File: src/rtl/mem_arb_pkg.sv
`default_nettype none
// ---------------------------------------------------------------------------
// mem_arb_pkg : shared types and default sizing for the mem_arbiter slice
// Revision    : 1.0
// ---------------------------------------------------------------------------
package mem_arb_pkg;

   typedef enum logic [0:0] {
      S_INIT = 1'b0,
      S_RUN  = 1'b1
   } state_e;

   localparam int NPORTS        = 2;
   localparam int DEF_ADDRWIDTH = 12;
   localparam int DEF_DATAWIDTH = 16;
   localparam int DEF_WORDS     = 4096;

endpackage
`default_nettype wire

File: src/rtl/rr_arb2.sv
`default_nettype none
// ---------------------------------------------------------------------------
// rr_arb2  : combinational 2-way round-robin, one-hot grant; pointer kept by parent
// Revision : 1.0
// ---------------------------------------------------------------------------
module rr_arb2
   import mem_arb_pkg::*;
(
   input  logic [NPORTS-1:0] req,
   input  logic              last,
   output logic [NPORTS-1:0] gnt
);

   // On contention the port that did not win last time is served.
   always_comb begin
      gnt = '0;
      if (req[0] && req[1]) begin
         if (last) begin
            gnt[0] = 1'b1;
         end else begin
            gnt[1] = 1'b1;
         end
      end else begin
         gnt = req;
      end
   end

endmodule
`default_nettype wire

File: src/rtl/mem_arbiter.sv
`default_nettype none
// ---------------------------------------------------------------------------
// mem_arbiter : init sweep + 2-port round-robin front end for a sync-read memory
// Revision    : 1.0
// ---------------------------------------------------------------------------
module mem_arbiter
   import mem_arb_pkg::*;
#(
   parameter int ADDRWIDTH = DEF_ADDRWIDTH,
   parameter int DATAWIDTH = DEF_DATAWIDTH,
   parameter int WORDS     = DEF_WORDS,
   parameter int INIT_EN   = 1
) (
   input  logic                 clk,
   input  logic                 rst_n,
   input  logic                 req0,
   input  logic                 req1,
   input  logic                 we0,
   input  logic                 we1,
   input  logic [ADDRWIDTH-1:0] addr0,
   input  logic [ADDRWIDTH-1:0] addr1,
   input  logic [DATAWIDTH-1:0] wdata0,
   input  logic [DATAWIDTH-1:0] wdata1,
   output logic                 gnt0,
   output logic                 gnt1,
   output logic                 rvalid0,
   output logic                 rvalid1,
   output logic [DATAWIDTH-1:0] rdata0,
   output logic [DATAWIDTH-1:0] rdata1,
   output logic                 busy,
   output logic [ADDRWIDTH-1:0] mem_addr,
   output logic [DATAWIDTH-1:0] mem_d,
   output logic                 mem_load,
   input  logic [DATAWIDTH-1:0] mem_q
);

   localparam state_e               RESET_STATE = (INIT_EN != 0) ? S_INIT : S_RUN;
   localparam logic [ADDRWIDTH-1:0] CNT_MAX     = ADDRWIDTH'(WORDS - 1);

   if (WORDS != (1 << ADDRWIDTH)) begin : g_bad_depth
      $error("mem_arbiter: WORDS must equal 2**ADDRWIDTH");
   end

   state_e                 state_q, state_d;
   logic [ADDRWIDTH-1:0]   cnt_q, cnt_d;
   logic                   last_q, last_d;
   logic                   last_vld_q, last_vld_d;
   logic                   rd_pend_q, rd_pend_d;
   logic                   rd_tag_q, rd_tag_d;
   logic                   rvalid0_q, rvalid1_q;
   logic [ADDRWIDTH-1:0]   mem_addr_q, mem_addr_d;
   logic [DATAWIDTH-1:0]   mem_d_q, mem_d_d;
   logic                   mem_load_q, mem_load_d;

   logic [NPORTS-1:0]      arb_req;
   logic [NPORTS-1:0]      arb_gnt;
   logic                   last_eff;
   logic                   xfer;
   logic                   sel;
   logic                   sel_we;

   // Grants are gated by rst_n so nothing is offered while reset is held.
   assign arb_req  = (rst_n && (state_q == S_RUN)) ? {req1, req0} : '0;
   // Until the first transfer, act as if port 1 went last so port 0 wins first.
   assign last_eff = last_vld_q ? last_q : 1'b1;

   rr_arb2 u_rr_arb2 (
      .req  (arb_req),
      .last (last_eff),
      .gnt  (arb_gnt)
   );

   assign gnt0   = arb_gnt[0];
   assign gnt1   = arb_gnt[1];
   assign xfer   = |arb_gnt;
   assign sel    = arb_gnt[1];
   assign sel_we = sel ? we1 : we0;

   always_comb begin
      state_d    = state_q;
      cnt_d      = cnt_q;
      last_d     = last_q;
      last_vld_d = last_vld_q;
      rd_pend_d  = 1'b0;
      rd_tag_d   = rd_tag_q;
      mem_addr_d = mem_addr_q;
      mem_d_d    = mem_d_q;
      mem_load_d = 1'b0;
      unique case (state_q)
         S_INIT: begin
            mem_addr_d = cnt_q;
            mem_d_d    = DATAWIDTH'(cnt_q);
            mem_load_d = 1'b1;
            if (cnt_q == CNT_MAX) begin
               state_d = S_RUN;
            end else begin
               cnt_d = cnt_q + ADDRWIDTH'(1);
            end
         end
         S_RUN: begin
            if (xfer) begin
               mem_addr_d = sel ? addr1 : addr0;
               mem_d_d    = sel ? wdata1 : wdata0;
               mem_load_d = sel_we;
               rd_pend_d  = !sel_we;
               rd_tag_d   = sel;
               last_d     = sel;
               last_vld_d = 1'b1;
            end
         end
         default: ;
      endcase
   end

   always_ff @(posedge clk or negedge rst_n) begin
      if (!rst_n) begin
         state_q    <= RESET_STATE;
         cnt_q      <= '0;
         last_q     <= 1'b0;
         last_vld_q <= 1'b0;
         rd_pend_q  <= 1'b0;
         rd_tag_q   <= 1'b0;
         rvalid0_q  <= 1'b0;
         rvalid1_q  <= 1'b0;
         mem_addr_q <= '0;
         mem_d_q    <= '0;
         mem_load_q <= 1'b0;
      end else begin
         state_q    <= state_d;
         cnt_q      <= cnt_d;
         last_q     <= last_d;
         last_vld_q <= last_vld_d;
         rd_pend_q  <= rd_pend_d;
         rd_tag_q   <= rd_tag_d;
         rvalid0_q  <= rd_pend_q && !rd_tag_q;
         rvalid1_q  <= rd_pend_q && rd_tag_q;
         mem_addr_q <= mem_addr_d;
         mem_d_q    <= mem_d_d;
         mem_load_q <= mem_load_d;
      end
   end

   assign busy     = (state_q == S_INIT);
   assign rvalid0  = rvalid0_q;
   assign rvalid1  = rvalid1_q;
   assign rdata0   = mem_q;
   assign rdata1   = mem_q;
   assign mem_addr = mem_addr_q;
   assign mem_d    = mem_d_q;
   assign mem_load = mem_load_q;

endmodule
`default_nettype wire

File: config.mk
export PLATFORM = ihp-sg13g2
export DESIGN_NAME = mem_arbiter
export DESIGN_NICKNAME = d
export VERILOG_FILES = /design/src/rtl/mem_arb_pkg.sv /design/src/rtl/rr_arb2.sv /design/src/rtl/mem_arbiter.sv
export SDC_FILE = /design/constraint.sdc
export NUM_CORES = 1
export LEC_CHECK = 0
export ABC_CLOCK_PERIOD_IN_PS = 2900
export BUFFER_PORTS_ARGS = -buffer_cell sg13g2_buf_2
export CAP_MARGIN = 20
export CORE_MARGIN = 20
export CORE_UTILIZATION = 50
export DETAILED_ROUTE_END_ITERATION = 10
export HOLD_SLACK_MARGIN = 0.06
export PLACE_DENSITY_LB_ADDON = 0.08
export SETUP_SLACK_MARGIN = 0.05
export SLEW_MARGIN = 30
export SYNTH_ARGS = -nofsm -noshare
export SYNTH_HDL_FRONTEND = slang
export SYNTH_SLANG_ARGS = --single-unit
File: constraint.sdc
create_clock -name clk -period 2.9 [get_ports clk]
set_clock_uncertainty 0.05 [all_clocks]
set_input_delay 0.145 -clock clk [delete_from_list [all_inputs] [get_ports clk]]
set_output_delay 0.145 -clock clk [all_outputs]
set_load 0.05 [all_outputs]
File: ihp-sg13g2_excerpts/config.mk
# Some lines of ihp-sg13g2/config.mk
# The design's config.mk overrides what is set with ?=.
export DONT_USE_CELLS += \
sg13g2_lgcp_1 \
sg13g2_sighold \
sg13g2_slgcp_1 \
sg13g2_dfrbp_2
export MIN_ROUTING_LAYER    ?= Metal2
export MAX_ROUTING_LAYER    ?= Metal5
File: ihp-sg13g2_excerpts/tech.lef
# Some lines of ihp-sg13g2/lef/sg13g2_tech.lef
LAYER Metal1
  TYPE ROUTING ;
  DIRECTION HORIZONTAL ;
  PITCH 0.42 ;
  WIDTH 0.16 ;
END Metal1
LAYER Metal2
  TYPE ROUTING ;
  DIRECTION VERTICAL ;
  PITCH 0.48 ;
  WIDTH 0.20 ;
END Metal2
LAYER Metal3
  TYPE ROUTING ;
  DIRECTION HORIZONTAL ;
  PITCH 0.42 ;
  WIDTH 0.20 ;
END Metal3
LAYER Metal4
  TYPE ROUTING ;
  DIRECTION VERTICAL ;
  PITCH 0.48 ;
  WIDTH 0.20 ;
END Metal4
LAYER Metal5
  TYPE ROUTING ;
  DIRECTION HORIZONTAL ;
  PITCH 0.42 ;
  WIDTH 0.20 ;
END Metal5
# Some lines of ihp-sg13g2/lef/sg13g2_stdcell.lef
SITE CoreSite
  CLASS CORE ;
  SIZE 0.48 BY 3.78 ;
END CoreSite
File: ihp-sg13g2_excerpts/setRC.tcl
# Some lines of ihp-sg13g2/setRC.tcl
# kohm/um and pF/um, for estimates until the routed wires are extracted.
set_layer_rc -layer Metal2 -resistance 2.53519E-03 -capacitance 1.69121E-04
set_layer_rc -layer Metal3 -resistance 1.54329E-03 -capacitance 1.82832E-04
set_layer_rc -layer Metal4 -resistance 6.31424E-04 -capacitance 1.66454E-04
set_layer_rc -layer Metal5 -resistance 6.84051E-04 -capacitance 8.57431E-05
set_wire_rc -signal -resistance 2.07259E-03 -capacitance 1.73072E-04
set_wire_rc -clock -resistance 2.48603E-03 -capacitance 1.44812E-04
File: ihp-sg13g2_excerpts/cells.lib
/* Parts of the Liberty data used for synthesis and timing (excerpt, values as in the source).
   Cells: for some kinds of gate, the type with the most instances after synthesis of run 1. It also
   covers part of the worst setup path after synthesis of run 1. Some of that path's arcs have their
   delay table, in full. Where several tables fit an arc's edges, the slowest sets its delay; tables
   that set no delay on this path are left out. Further tables are examples, with their first few
   index points only. Other cells, attributes and tables are omitted. */
/* ihp-sg13g2/lib/sg13g2_stdcell_typ_1p20V_25C.lib */
library (sg13g2_stdcell_typ_1p20V_25C) {
  delay_model : table_lookup;
  capacitive_load_unit (1,pf);
  leakage_power_unit : "1pW";
  time_unit : "1ns";
  voltage_unit : "1V";
  nom_temperature : 25;
  nom_voltage : 1.2;
  operating_conditions (sg13g2_stdcell_typ_1p20V_25C) {
    process : 1;
    temperature : 25;
    voltage : 1.2;
  }
  power_lut_template (POWER_7x7ds1) {
    variable_1 : input_transition_time;
    variable_2 : total_output_net_capacitance;
  }
  lu_table_template (TIMING_DELAY_7x7ds1) {
    variable_1 : input_net_transition;
    variable_2 : total_output_net_capacitance;
  }
  power_lut_template (passive_POWER_7x1ds1) {
    variable_1 : input_transition_time;
  }
  cell (sg13g2_a221oi_1) {
    area : 14.5152;
    cell_leakage_power : 157.856;
    pin (Y) {
      direction : "output";
      function : "!((A1*A2)+(B1*B2)+C1)";
      max_capacitance : 0.3;
      timing () {
        related_pin : "A2";
        timing_sense : negative_unate;
        timing_type : combinational;
        when : "(A1 * !B1 * !B2 * !C1)";
        cell_fall (TIMING_DELAY_7x7ds1) {
          index_1 ("0.0186, 0.0966, 0.174, 0.3294, 0.6408, 1.263, 2.5074");
          index_2 ("0.001, 0.0234, 0.039, 0.0648, 0.108, 0.18, 0.3");
          values ( \
            "0.0552026, 0.155315, 0.220844, 0.327872, 0.505909, 0.801355, 1.29329", \
            "0.0883934, 0.192661, 0.25844, 0.365528, 0.543579, 0.839288, 1.33081", \
            "0.112074, 0.226075, 0.293782, 0.401708, 0.579876, 0.87565, 1.36818", \
            "0.147756, 0.282244, 0.356759, 0.470356, 0.651347, 0.947513, 1.43954", \
            "0.198737, 0.371859, 0.460826, 0.589753, 0.785599, 1.09101, 1.58485", \
            "0.266986, 0.505638, 0.619567, 0.780686, 1.01003, 1.34929, 1.86871", \
            "0.356952, 0.690319, 0.850505, 1.06355, 1.35743, 1.76887, 2.35952" \
          );
        }
      }
      internal_power () {
        related_pin : "C1";
        rise_power (POWER_7x7ds1) {
          index_1 ("0.0186, 0.0966, 0.174");
          index_2 ("0.001, 0.0234, 0.039");
          values ( \
            "0.00379407, 0.00411218, 0.00411324", \
            "0.0036482, 0.00386888, 0.00390409", \
            "0.00378523, 0.00387392, 0.00384351" \
          );
        }
      }
    }
    pin (A1) {
      direction : "input";
      capacitance : 0.00296655;
    }
    pin (A2) {
      direction : "input";
      capacitance : 0.00300247;
    }
    pin (B1) {
      direction : "input";
      capacitance : 0.00292453;
    }
    pin (B2) {
      direction : "input";
      capacitance : 0.00302059;
    }
    pin (C1) {
      direction : "input";
      capacitance : 0.0028559;
    }
  }
  cell (sg13g2_buf_1) {
    area : 7.2576;
    cell_leakage_power : 110.317;
    pin (X) {
      direction : "output";
      function : "A";
      max_capacitance : 0.3;
    }
    pin (A) {
      direction : "input";
      capacitance : 0.00226339;
    }
  }
  cell (sg13g2_dfrbpq_1) {
    area : 48.9888;
    cell_leakage_power : 510.516;
    pin (Q) {
      direction : "output";
      function : "IQ";
      max_capacitance : 0.3;
      timing () {
        related_pin : "CLK";
        timing_sense : non_unate;
        timing_type : rising_edge;
        cell_rise (TIMING_DELAY_7x7ds1) {
          index_1 ("0.0186, 0.0966, 0.174, 0.3294, 0.6408, 1.263, 2.5074");
          index_2 ("0.001, 0.0234, 0.039, 0.0648, 0.108, 0.18, 0.3");
          values ( \
            "0.156312, 0.221556, 0.264872, 0.336742, 0.456284, 0.655461, 0.98727", \
            "0.193883, 0.259702, 0.303134, 0.374646, 0.494267, 0.693571, 1.02603", \
            "0.219552, 0.28525, 0.328671, 0.400172, 0.519756, 0.718981, 1.05283", \
            "0.258003, 0.323679, 0.367198, 0.438686, 0.558207, 0.75734, 1.0894", \
            "0.313349, 0.378983, 0.422406, 0.494019, 0.613563, 0.812697, 1.14462", \
            "0.389671, 0.455303, 0.498808, 0.570266, 0.689911, 0.889149, 1.22102", \
            "0.492522, 0.55849, 0.601935, 0.673454, 0.793027, 0.992345, 1.32417" \
          );
        }
      }
    }
    pin (CLK) {
      direction : "input";
      capacitance : 0.00276968;
      internal_power () {
        rise_power (passive_POWER_7x1ds1) {
          index_1 ("0.0186, 0.0966");
          values ( \
            "0.0110468, 0.0106605" \
          );
        }
      }
    }
    pin (D) {
      direction : "input";
      capacitance : 0.00141962;
    }
    pin (RESET_B) {
      direction : "input";
      capacitance : 0.00508666;
    }
    ff (IQ,IQN) {
      clear : "RESET_B'";
      clocked_on : "CLK";
      next_state : "D";
    }
  }
  cell (sg13g2_nand2_1) {
    area : 7.2576;
    cell_leakage_power : 81.2456;
    pin (Y) {
      direction : "output";
      function : "!(A*B)";
      max_capacitance : 0.3;
      timing () {
        related_pin : "B";
        timing_sense : negative_unate;
        timing_type : combinational;
        cell_rise (TIMING_DELAY_7x7ds1) {
          index_1 ("0.0186, 0.0966, 0.174, 0.3294, 0.6408, 1.263, 2.5074");
          index_2 ("0.001, 0.0234, 0.039, 0.0648, 0.108, 0.18, 0.3");
          values ( \
            "0.0264791, 0.090237, 0.133536, 0.204924, 0.324401, 0.523744, 0.855106", \
            "0.0522366, 0.133473, 0.178013, 0.249646, 0.36911, 0.568743, 0.899858", \
            "0.0659379, 0.1681, 0.217453, 0.29175, 0.411651, 0.610547, 0.942475", \
            "0.0840519, 0.222351, 0.284003, 0.369849, 0.497313, 0.699015, 1.03054", \
            "0.106256, 0.301444, 0.384298, 0.495999, 0.649235, 0.869541, 1.20945", \
            "0.131124, 0.403961, 0.522651, 0.673976, 0.877915, 1.15026, 1.53505", \
            "0.154918, 0.530652, 0.699457, 0.919187, 1.20134, 1.57142, 2.06205" \
          );
        }
      }
    }
    pin (A) {
      direction : "input";
      capacitance : 0.00288593;
    }
    pin (B) {
      direction : "input";
      capacitance : 0.00297812;
    }
  }
}
After elaboration in Yosys (flattened, before gate mapping)
Cells that the tools add are included.
{ "word_totals": {"regBits": 47, "latch_bits": 0, "ram_bits": 0, "romBits": 0, "input_bits": 78, "output_inout_bits": 66, "mem_count": 0} }
{ "classes": {"addsub": 1, "n_mul": 0, "div": 0, "magnitude_cmp": 0, "eq_ne": 2, "shift": 0, "n_mux": 18, "bitwise": 2, "n_reduce_logical": 9} }
{ "op_table": {"columns": ["operator", "count"], "rows": [
  ["$mux 16", 2],
  ["$pmux 16 s2", 1],
  ["$mux 12", 2],
  ["$pmux 12 s2", 1],
  ["$add 12x1->12 const B", 1],
  ["$eq 12x12->1 const B", 1],
  ["$mux 1", 9],
  ["$logic_and 1x1->1", 4],
  ["$mux 2", 2],
  ["$reduce_and 2->1", 2],
  ["$logic_not 1->1", 2],
  ["$ne 2x1->1 const B", 1],
  ["$not 1->1", 2],
  ["$pmux 1 s2", 1],
  ["$reduce_or 2->1", 1]
]} }

Depth between registers and ports, before layout
Gate-level depths: netlist of run 1.
{ "depth": {"word_depth": 8, "depth_mapped": 7, "depth_no_buf": 4} }

By module
From an unflattened synthesis of run 1, not the netlist that was laid out.
{ "unflattened": {"cells_unflattened": 312, "hier_area_um2": 4735.4} }
{ "modules_own_cells": {"columns": ["mod", "n_inst", "cells_each", "area_each_um2"], "rows": [
  ["mem_arbiter", 1, 308, 4702.8],
  ["rr_arb2", 1, 4, 32.7]
]} }

Worst setup path after synthesis of run 1
OpenSTA, ideal clock, no wires.
{ "synth_timing": {"path_kind": "reg2reg", "startpoint": "reg state_q", "endpoint": "reg mem_addr_q[10] (netlist: mem_addr[10])", "setup_time_ns": 0.121, "arrival_time_ns": 0.968, "t_required_ns": 2.729, "slack_ns": 1.761, "path_stages_with_launch": 7, "period_less_slack_ns": 1.139, "cell_sequence": "dfrbpq_1 > and2_1 > buf_2 > and3_1 > buf_1 > a221oi_1 > nand2_1"} }
{ "synth_between": {"word_cells_on_any_way": 10, "classes_between": "eq/ne (1); mux (5); bitwise (1); reduce/logical (3)"} }
{ "synth_rtl": {"columns": ["element", "line", "rtl"], "rows": [
  ["from (decl)", "mem_arbiter.sv:44", "state_e state_q, state_d;"],
  ["from (signal assigned)", "mem_arbiter.sv:129", "state_q <= state_d;"],
  ["$logic_and 1x1->1 (*)", "mem_arbiter.sv:63", "assign arb_req = (rst_n && (state_q == S_RUN)) ? {req1, req0} : '0;"],
  ["$mux 2 (*)", "mem_arbiter.sv:63", null],
  ["$logic_and 1x1->1", "rr_arb2.sv:17", "if (req[0] && req[1]) begin"],
  ["$mux 2 (*)", "rr_arb2.sv:17", null],
  ["net gnt0", "mem_arbiter.sv:24", "output logic gnt0,"],
  ["$reduce_or 2->1 (*)", "mem_arbiter.sv:75", "assign xfer = |arb_gnt;"],
  ["$ne 2x1->1 (no source line) (*)", null, null],
  ["to (signal assigned)", "mem_arbiter.sv:137", "mem_addr_q <= mem_addr_d;"],
  ["to (decl)", "mem_arbiter.sv:51", "logic [ADDRWIDTH-1:0] mem_addr_q, mem_addr_d;"]
]} }
Mark *: on every way through the listed nets, which the timed path passes. The rest lies on a longest branch. The select of a mux whose other input is x is not followed.
A chain may end at the register's enable or synchronous reset.

The excerpt's cells in the synthesized netlist of run 1
{ "synth_cell_usage": {"columns": ["lib_cell", "count", "total_area_um2"], "rows": [
  ["dfrbpq_1", 47, 2302.5],
  ["buf_1", 43, 312.1],
  ["nand2_1", 35, 254.0],
  ["a221oi_1", 24, 348.4],
  ["other types (22)", 115, 1122.9],
  ["all cells", 264, 4339.8]
]} }

Worst setup path after synthesis of run 1, arc by arc
OpenSTA, ideal clock, no wires.
{ "synth_path_start": {"path_kind": "reg2reg", "launch_clock_arrival_ns": 0.0000} }
{ "synth_path_arcs": {"columns": ["lib_cell", "arc", "edges", "in_slew_ns", "load_cap_pF", "arc_delay_ns", "t_out_ns"], "rows": [
  ["dfrbpq_1", "CLK -> Q", "rise -> rise", 0.0000, 0.0112, 0.1770, 0.1770],
  ["and2_1", "A -> X", "rise -> rise", 0.0563, 0.0027, 0.0870, 0.2640],
  ["buf_2", "A -> X", "rise -> rise", 0.0264, 0.0188, 0.0870, 0.3510],
  ["and3_1", "C -> X", "rise -> rise", 0.0497, 0.0050, 0.1279, 0.4790],
  ["buf_1", "A -> X", "rise -> rise", 0.0398, 0.0778, 0.2763, 0.7553],
  ["a221oi_1", "A2 -> Y", "rise -> fall", 0.3234, 0.0029, 0.1575, 0.9128],
  ["nand2_1", "B -> Y", "fall -> rise", 0.1044, 0.0014, 0.0552, 0.9679]
]} }
{ "synth_capture": {"arrival_time_ns": 0.9679, "t_required_ns": 2.7288, "slack_ns": 1.7609} }

==> flow_metrics.tcl, run 1 <==
set metrics [dict create \
    status "finished, final reports clean" \
    crit_type "reg2out" \
    core.rowCount 23 \
    io_pins 144 \
    holdPathEnd "mem_d[9]" \
    grt_pass1_wl_um 16000 \
    crit_path_end_kind "output pin" \
    reg2reg_from "rd_tag_q" \
    numCtsBuffers 9 \
    hold_viol_final 0 \
    post-route-min-period_ns 1.48 \
    die_h_um 133 \
    viasPerCell 6.01 \
    cts.sinks 47 \
    ys_warn_count 1 \
    syn_area_per_cell_um2 16.4 \
    clkTransAtPathRegs_ns 0.04 \
    cts_buffer_depth 2 \
    start_util_pct 53.9 \
    pre_cts_slack_ns 1.59 \
    tightestPinTransition_ns 0.367 \
    finalCritPeriodShare_pct 50.9 \
    hold_class "in2reg" \
    powerDensity_nw_per_um2 208 \
    r2r-end "mem_addr[6]" \
    power_mw 1.17 \
    max_freq_mhz 677 \
    avgRoutedWirePerCell_um 27.9 \
    r2r_cells 6 \
    wl_um 10500 \
    startpoint_type "flop" \
    setup_violations 0 \
    dp_hpwl_um 8310 \
    cpPeakStageDelay_ns 0.24 \
    drt_iter0_markers 143 \
    power.leakage_nw 192 \
    setup_slack_ns 1.42 \
    cp.required_ns 2.71 \
    vias 2264 \
    grt-ovfl-total 0 \
    hold_path.startpoint "wdata0[9]" \
    coreArea_um2 8050 \
    drtAntennaViolNets 0 \
    num_antenna_cells 0 \
    grt_util_all_layers_pct 8.16 \
    antenna_found_initial 0 \
    ys_seq_area_share_pct 53.1 \
    clock_latency_ns 0.23 \
    ir_drop_mv 1.88 \
    r2r_slack_ns 1.58 \
    n_tap_cell 0 \
    synthCells 264 \
    crit_fanout 8 \
    hold_path_depth 3 \
    worstPathArrival_ns 1.28 \
    design_area_um2 5650 \
    rsz0062_at_grt "false" \
    drc_errors 0 \
    max-cap-violations 0 \
    synth.cell_area_um2 4340 \
    maxSlewHeadroom_pct 85.4 \
    drive_gt1_share_pct 28.4 \
    crit_path_cell_trace "nand2b_1 -> a21oi_1 -> buf_1 -> and2_1 -> buf_2" \
    place_area_um2 5040 \
    nets 456 \
    grt_pass1_vias 2405 \
    areaGrowthSynthToFinish_pct 30.1 \
    fillers 374 \
    critPathTopFamily "buffers and inverters" \
    synth.distinct_cells 26 \
    dr.pass1.iters 4 \
    io_buffers 95 \
    drv_slew 0 \
    die-width_um 133 \
    tritoncts "done" \
    clock-root-buffer "buf_4" \
    critical_path_buf_inv_count 2 \
    synth-seq-cells 47 \
    final_util_pct 70.1 \
    cts_max_level 3 \
    tns_ns 0 \
    grt_start_max_net_pins 9 \
    syn-num-nets 342 \
    drv_fanout 0 \
    die_area_um2 17700 \
    slowest_stage "a21oi_1" \
    globalplace.congestion 0.572 \
]
## routing by layer
metal | vias to the layer above | track usage (%) | routed length [µm]
Metal1 | 1163 | - | -
Metal2 | 1056 | 19.9 | 5510
Metal3 | 45 | 13.4 | 4890
Metal4 | 0 | 0.0533 | 120
Metal5 | - | 0 | 0
## area by class of cell
type                            count  area, µm²  share of cell area (%)
Timing Repair Buffer              150       1520                    27.0
Inverter                           10       54.4                   0.964
Sequential cell                    47       2300                    40.8
Clock buffer                        9        131                    2.31
Multi-Input combinational cell    160       1630                    28.9
Clock inverter                      1       5.44                  0.0964
## worst min-delay path: cells and delay by family
kind / cells / cell delay [ns]
AO/OA/AOI/OAI: 1 / 0.06
buffers and inverters: 1 / 0.05
AND/OR/NAND/NOR: 1 / 0.04
## state kept, by name, summed over array words and instances, names as in the netlist
name	cells
rvalid0	1
last_vld_q	1
mem_addr	12
mem_load	1
rd_pend_q	1
cnt_q	12
rvalid1	1
state_q	1
mem_d	16
rd_tag_q	1
## Yosys cell counts
cell	n	area share, %
o21ai_1	6	1.3
buf_4	1	0.33
a221oi_1	24	8.0
nor4_2	2	1.0
nor2_1	9	1.5
or2_1	2	0.42
nand3_1	30	6.3
and2_1	5	1.0
buf_1	43	7.2
nor4_1	1	0.25
inv_1	10	1.3
or2_2	1	0.25
nand2_1	35	5.9
nor3_1	3	0.63
dfrbpq_1	47	53
xor2_1	1	0.33
xnor2_1	2	0.67
nor2b_1	13	2.7
nand3b_1	2	0.59
buf_2	3	0.63
and3_1	1	0.29
a22oi_1	6	1.5
mux2_1	6	2.5
a21oi_1	4	0.84
nand4_1	3	0.75
nand2b_1	4	0.84
## how the worst max path moves through the flow
| stage | end | start | depth (start not counted) | slack [ns] |
|---|---|---|---|---|
| floorplan | mem_addr[10] | state_q | 6 | 1.76 |
| global placement | mem_addr[5] | req1 | 7 | 1.61 |
| detailed placement | mem_addr[6] | req1 | 7 | 1.59 |
| CTS | gnt1 | rd_tag_q | 5 | 1.41 |
| global route | gnt1 | rd_tag_q | 5 | 1.31 |
| finish | gnt1 | rd_tag_q | 5 | 1.42 |
## per-stage QoR
step | hold WS, ns | instances
2_1_floorplan | 0.192 | 264
3_3_place_gp | 0.214 | 338
3_5_place_dp | 0.217 | 338
4_1_cts | 0.0654 | 376
5_1_grt | 0.0622 | 377
6_report | 0.0768 | 377
## cell families after synthesis
logic type      synth area share, %
compound gates                 11.6
xor+xnor                       1.00
buf+inv                        9.41
flops                          53.1
mux                            2.51
simple gates                   22.4
## cell usage in the layout (no fill, tap or decap), drive strengths merged, types with 5 or more instances in the layout
master       count
a221oi          24
a22oi            6
and2             5
buf            130
dfrbpq          47
dlygate4sd3     29
inv             11
mux2             6
nand2           35
nand3           30
nor2             9
nor2b           13
o21ai            6
## repair_timing
item	CTS	global route
hold endpoints to repair	28	1
hold buffers	28	1
setup buffers	0	0
gates resized for setup	0	0
## report_power, final
| group | switching (mW) | internal (mW) |
|---|---|---|
| combinational | 0.0258 | 0.0446 |
| clock | 0.130 | 0.115 |
| sequential | 0 | 0.859 |
| total | 0.156 | 1.02 |
Power figures use the tool's default switching activity.
==> run 2, diff against run 1 <==
- ABC_CLOCK_PERIOD_IN_PS: 2900 -> 1500
- CORE_UTILIZATION: 50 -> 46
- clock period: 2.9 -> 1.5 ns (I/O delays scaled with it)
==> run 2 against run 1 <==
Net effect:
- critical path type is now reg2reg
- combinational power grew to 2.8 times the previous value
- critical endpoint is now mem_load
- critical path depth is 1 higher
- via count is 9.5% higher
- power is 100% higher
- hold slack better by 0.023 ns
- highest routed layer unchanged
- sequential cell count stayed put
- design area is 11% higher
==> flow_metrics.tcl, run 2 (synthesis results as in run 1) <==
set metrics [dict create \
    nets 496 \
    drc_errors 0 \
    tns_ns 0 \
    crit_path_end_kind "flop" \
    drtAntennaViolNets 0 \
    drv_fanout 0 \
    cts.sinks 47 \
    dp_hpwl_um 8550 \
    status "finished, final reports clean" \
    ir_drop_mv 8.18 \
    io_buffers 95 \
    r2r-end "mem_load" \
    areaGrowthSynthToFinish_pct 44.9 \
    avgRoutedWirePerCell_um 28.5 \
    clkTransAtPathRegs_ns 0.05 \
    drv_slew 0 \
    crit_start "rd_tag_q" \
    io_pins 144 \
    setup_violations 0 \
    wl_um 11900 \
    cpPeakStageDelay_ns 0.40 \
    grt_pass1_vias 2570 \
    fillers 393 \
    start_util_pct 49.3 \
    startpoint_type "flop" \
    max-cap-violations 0 \
    die-width_um 137 \
    pre_cts_slack_ns 0.264 \
    layout_commonest_cell "buf_2" \
    numCtsBuffers 9 \
    hold_class "in2out" \
    crit_fanout 7 \
    use_metal2_pct 21.5 \
    final_cell_mix "buf_2 (98), dlygate4sd3_1 (63), dfrbpq_1 (47), nand2_1 (35), nand3_1 (30)" \
    hold_viol_final 0 \
    cts_max_level 3 \
    post-route-min-period_ns 1.39 \
    antenna_found_initial 0 \
    n_tap_cell 0 \
    grt-ovfl-total 0 \
    crit_path_cell_trace "nand2b_1 -> a21oi_1 -> buf_4 -> a22oi_1 -> dlygate4sd3_1 -> o21ai_1" \
    largest_reg_flops 16 \
    reg2reg_from "rd_tag_q" \
    rsz0062_at_grt "false" \
    hold_path_depth 0 \
    ff_latch_area_um2 2300 \
    multi_input_area_um2 1630 \
    coreArea_um2 8800 \
    num_antenna_cells 0 \
    use_metal3_pct 13.4 \
    core.rowCount 24 \
    powerDensity_nw_per_um2 373 \
    design_area_um2 6290 \
    critPathTopFamily "buffers and inverters" \
    grt.busiest_layer "Metal2" \
    finalCritPeriodShare_pct 92.5 \
    tightestPinTransition_ns 0.335 \
    r2r_slack_ns 0.11 \
    maxSlewHeadroom_pct 86.7 \
    critical_path_buf_inv_count 2 \
    grt_pass1_wl_um 17800 \
    holdPathEnd "rdata1[15]" \
    grt_util_all_layers_pct 8.51 \
    drt_iter0_markers 189 \
    place_area_um2 5090 \
    r2r_cells 6 \
    grt_use_metal4_pct 0.196 \
    drive_gt1_share_pct 27.3 \
    hold_path.startpoint "mem_q[15]" \
    crit_type "reg2reg" \
    clock_latency_ns 0.23 \
    die_area_um2 18800 \
    slowest_stage "dlygate4sd3_1" \
    dr.pass1.iters 4 \
    power.leakage_nw 212 \
    max_freq_mhz 721 \
    tritoncts "done" \
    clock-root-buffer "buf_4" \
    grt_start_max_net_pins 9 \
    cp.required_ns 1.55 \
    die_h_um 137 \
    worstPathArrival_ns 1.43 \
    setup_slack_ns 0.113 \
    globalplace.congestion 0.594 \
    vias 2480 \
    cts_buffer_depth 2 \
    viasPerCell 5.95 \
]
==> run 2: cell types whose count changed in the layout (fill, tap and decap cells not counted) <==
cell,delta
and3_1,-1
and3_2,+1
buf_2,+3
buf_4,+1
buf_8,+2
dlygate4sd3_1,+34
==> run 2: power breakdown <==
group / internal (mW) / switching (mW)
logic: 0.132 / 0.0617
clock network: 0.223 / 0.269
registers: 1.66 / 0
total: 2.01 / 0.330
==> run 2: stage by stage <==
step / total power [mW] / hold slack (ns) / std cells / utilization, %
2_1_floorplan: 1.78 / 0.122 / 264 / -
4_1_cts: 2.35 / 0.100 / 414 / 71.2
3_5_place_dp: 1.77 / 0.100 / 341 / 57.9
5_1_grt: 2.41 / 0.101 / 417 / 71.5
6_report: 2.34 / 0.100 / 417 / 71.5
3_3_place_gp: 1.77 / 0.100 / 341 / 57.9
==> run 2: worst max path at each step <==
stage	cells after the start	slack (ns)	end
3_5_place_dp	5	0.26	mem_d[7]
5_1_grt	6	0.06	mem_load
6_report	6	0.11	mem_load
2_1_floorplan	6	0.36	mem_addr[10]
4_1_cts	5	0.09	mem_d[10]
3_3_place_gp	5	0.31	mem_addr[7]
==> run 2: routing by layer <==
metal | routed length (µm) | vias to the layer above
Metal1 | - | 1242
Metal2 | 6120 | 1167
Metal3 | 5340 | 71
Metal4 | 433 | 0
Metal5 | 0 | -
==> run 2: cell type report <==
class	instances	area share [%]
sequential	47	36.6
timing repair buffer	190	34.5
inverter	10	0.865
multi-input combinational	160	25.9
clock buffer	9	2.08
clock inverter	1	0.0865
==> run 2: what timing repair did <==
| action | in CTS | in global routing |
|---|---|---|
| hold buffers | 63 | 0 |
| setup buffers | 0 | 3 |
| gates resized for setup | 0 | 2 |
| endpoints found under the hold margin | 34 | 0 |
| setup endpoints to repair | 0 | 3 |
==> run 3, diff against run 2 <==
- BUFFER_PORTS_ARGS: -buffer_cell sg13g2_buf_2 -> not set
- CORE_UTILIZATION: 46 -> 55
- DONT_BUFFER_PORTS: not set -> 1
- MAX_ROUTING_LAYER: not set -> Metal4
- RECOVER_POWER: not set -> 100
==> run 3 against run 2 <==
Net effect:
- the flow now finishes with violations (fanout limit)
- sequential cell count unchanged
- register-to-register slack got worse by 0.04 ns
- final cell count decreased by 24%
- critical path type unchanged
- largest cell class unchanged
==> flow_metrics.tcl, run 3 (synthesis results as in run 1) <==
set metrics [dict create \
    antenna_found_initial 0 \
    viasPerCell 7.05 \
    critPathTopFamily "buffers and inverters" \
    crit_type "reg2reg" \
    die_h_um 129 \
    largest_reg_flops 16 \
    crit_path_end_kind "flop" \
    drc_errors 0 \
    coreArea_um2 7340 \
    die_area_um2 16600 \
    hold_path_depth 0 \
    grt_pass1_wl_um 16600 \
    grt_pass1_vias 2221 \
    finalCritPeriodShare_pct 95.4 \
    post-route-min-period_ns 1.43 \
    drt_iter0_markers 150 \
    cts.sinks 47 \
    n_tap_cell 0 \
    drv_fanout 1 \
    startpoint_type "flop" \
    grt-ovfl-total 0 \
    power_mw 2.28 \
    final_cell_mix "dlygate4sd3_1 (64), dfrbpq_1 (46), nand2_1 (35), nand3_1 (30), a221oi_1 (24)" \
    io_pins 144 \
    r2r_slack_ns 0.07 \
    core.rowCount 22 \
    cpPeakStageDelay_ns 0.40 \
    setup_violations 0 \
    tightestPinTransition_ns 0.653 \
    cts_max_level 3 \
    nets 398 \
    max-cap-violations 0 \
    die-width_um 129 \
    areaGrowthSynthToFinish_pct 24.0 \
    rsz0062_at_grt "false" \
    powerDensity_nw_per_um2 424 \
    avgRoutedWirePerCell_um 36.4 \
    clkTransAtPathRegs_ns 0.05 \
    grt_util_all_layers_pct 13.1 \
    clock_latency_ns 0.23 \
    hold_viol_final 0 \
    tns_ns 0 \
    crit_path_cell_trace "nand3b_1 -> and3_1 -> buf_1 -> a221oi_1 -> nand2_1 -> dlygate4sd3_1" \
    fillers 294 \
    wl_metal2_um 5880 \
    r2r_cells 6 \
    cts_buffer_depth 2 \
    tritoncts "done" \
    r2r-end "mem_d[3]" \
    dp_hpwl_um 7600 \
    power.leakage_nw 169 \
    drive_gt1_share_pct 5.33 \
    worstPathArrival_ns 1.50 \
    start_util_pct 59.1 \
    dr.pass1.iters 4 \
    status "finished, violations left" \
    setup_slack_ns 0.0685 \
    num_antenna_cells 0 \
    hold_path.startpoint "mem_q[4]" \
    cp.required_ns 1.57 \
    grt_start_max_net_pins 51 \
    hold_class "in2out" \
    holdPathEnd "rdata1[4]" \
    globalplace.congestion 0.712 \
    max_freq_mhz 699 \
    reg2reg_from "rd_tag_q" \
    wl_um 11600 \
    critical_path_buf_inv_count 2 \
    drtAntennaViolNets 0 \
    numCtsBuffers 9 \
    clock-root-buffer "buf_4" \
    crit_fanout 5 \
    ir_drop_mv 3.92 \
    pre_cts_slack_ns 0.263 \
    maxSlewHeadroom_pct 73.9 \
    wl_metal3_um 5080 \
    layout_commonest_cell "dlygate4sd3_1" \
    routed-wl-metal4_um 657 \
    slowest_stage "dlygate4sd3_1" \
    drv_slew 0 \
    violations "fanout limit" \
    io_buffers 0 \
    vias 2248 \
]
==> run 3: cell types whose count changed in the layout (fill, tap and decap cells not counted), moves of 2 or more <==
cell,delta
nor4_2,-2
buf_2,-94
nor4_1,+2
buf_1,-3
==> run 3: metal layers <==
layer / GRT usage [%] / part of all wire, % / vias up
Metal4: 1.47 / 5.7 / 0
Metal3: 14.0 / 44 / 105
Metal5: - / 0 / -
Metal1: - / - / 1050
Metal2: 23.5 / 51 / 1093
==> run 3: final cells by class <==
type | count | area (µm²) | share of cell area [%]
Clock inverter | 1 | 5.44 | 0.101
Timing Repair Buffer | 92 | 1270 | 23.6
Sequential cell | 47 | 2300 | 42.8
Inverter | 10 | 54.4 | 1.01
Clock buffer | 9 | 131 | 2.43
Multi-Input combinational cell | 160 | 1610 | 30.0
==> run 3: power breakdown <==
group | internal (mW) | switching [mW] | total (mW)
Sequential | 1.66 | 0 | 1.66
Clock | 0.222 | 0.262 | 0.485
Combinational | 0.0881 | 0.0461 | 0.134
Total | 1.97 | 0.308 | 2.28
==> run 3: repair_timing <==
action | 4_1_cts | 5_1_grt
hold buffers | 63 | 3
resized for setup | 1 | 8
pin swaps | 0 | 3
setup endpoints to repair | 1 | 6
setup buffers | 0 | 3
hold endpoints to repair | 79 | 48
==> run 3: worst max-delay path by stage <==
stage / start / endpoint / slack, ns / cells after the start
floorplan: state_q / mem_addr[10] / 0.36 / 6
global placement: rd_tag_q / mem_addr[3] / 0.31 / 6
detailed placement: rd_tag_q / mem_d[0] / 0.26 / 6
CTS: rd_tag_q / mem_addr[8] / 0.06 / 6
global route: rd_tag_q / mem_addr[6] / 0.04 / 6
finish: rd_tag_q / mem_d[3] / 0.07 / 6
==> run 3: through the flow <==
step / cell area (µm²) / std cells / util, % / hold WS [ns]
floorplan: 4340 / 264 / - / 0.122
global placement: 4180 / 241 / 56.9 / 0.100
detailed placement: 4180 / 241 / 56.9 / 0.100
CTS: 5350 / 314 / 72.8 / -0.102
global route: 5380 / 319 / 73.2 / 0.101
finish: 5380 / 319 / 73.2 / 0.100
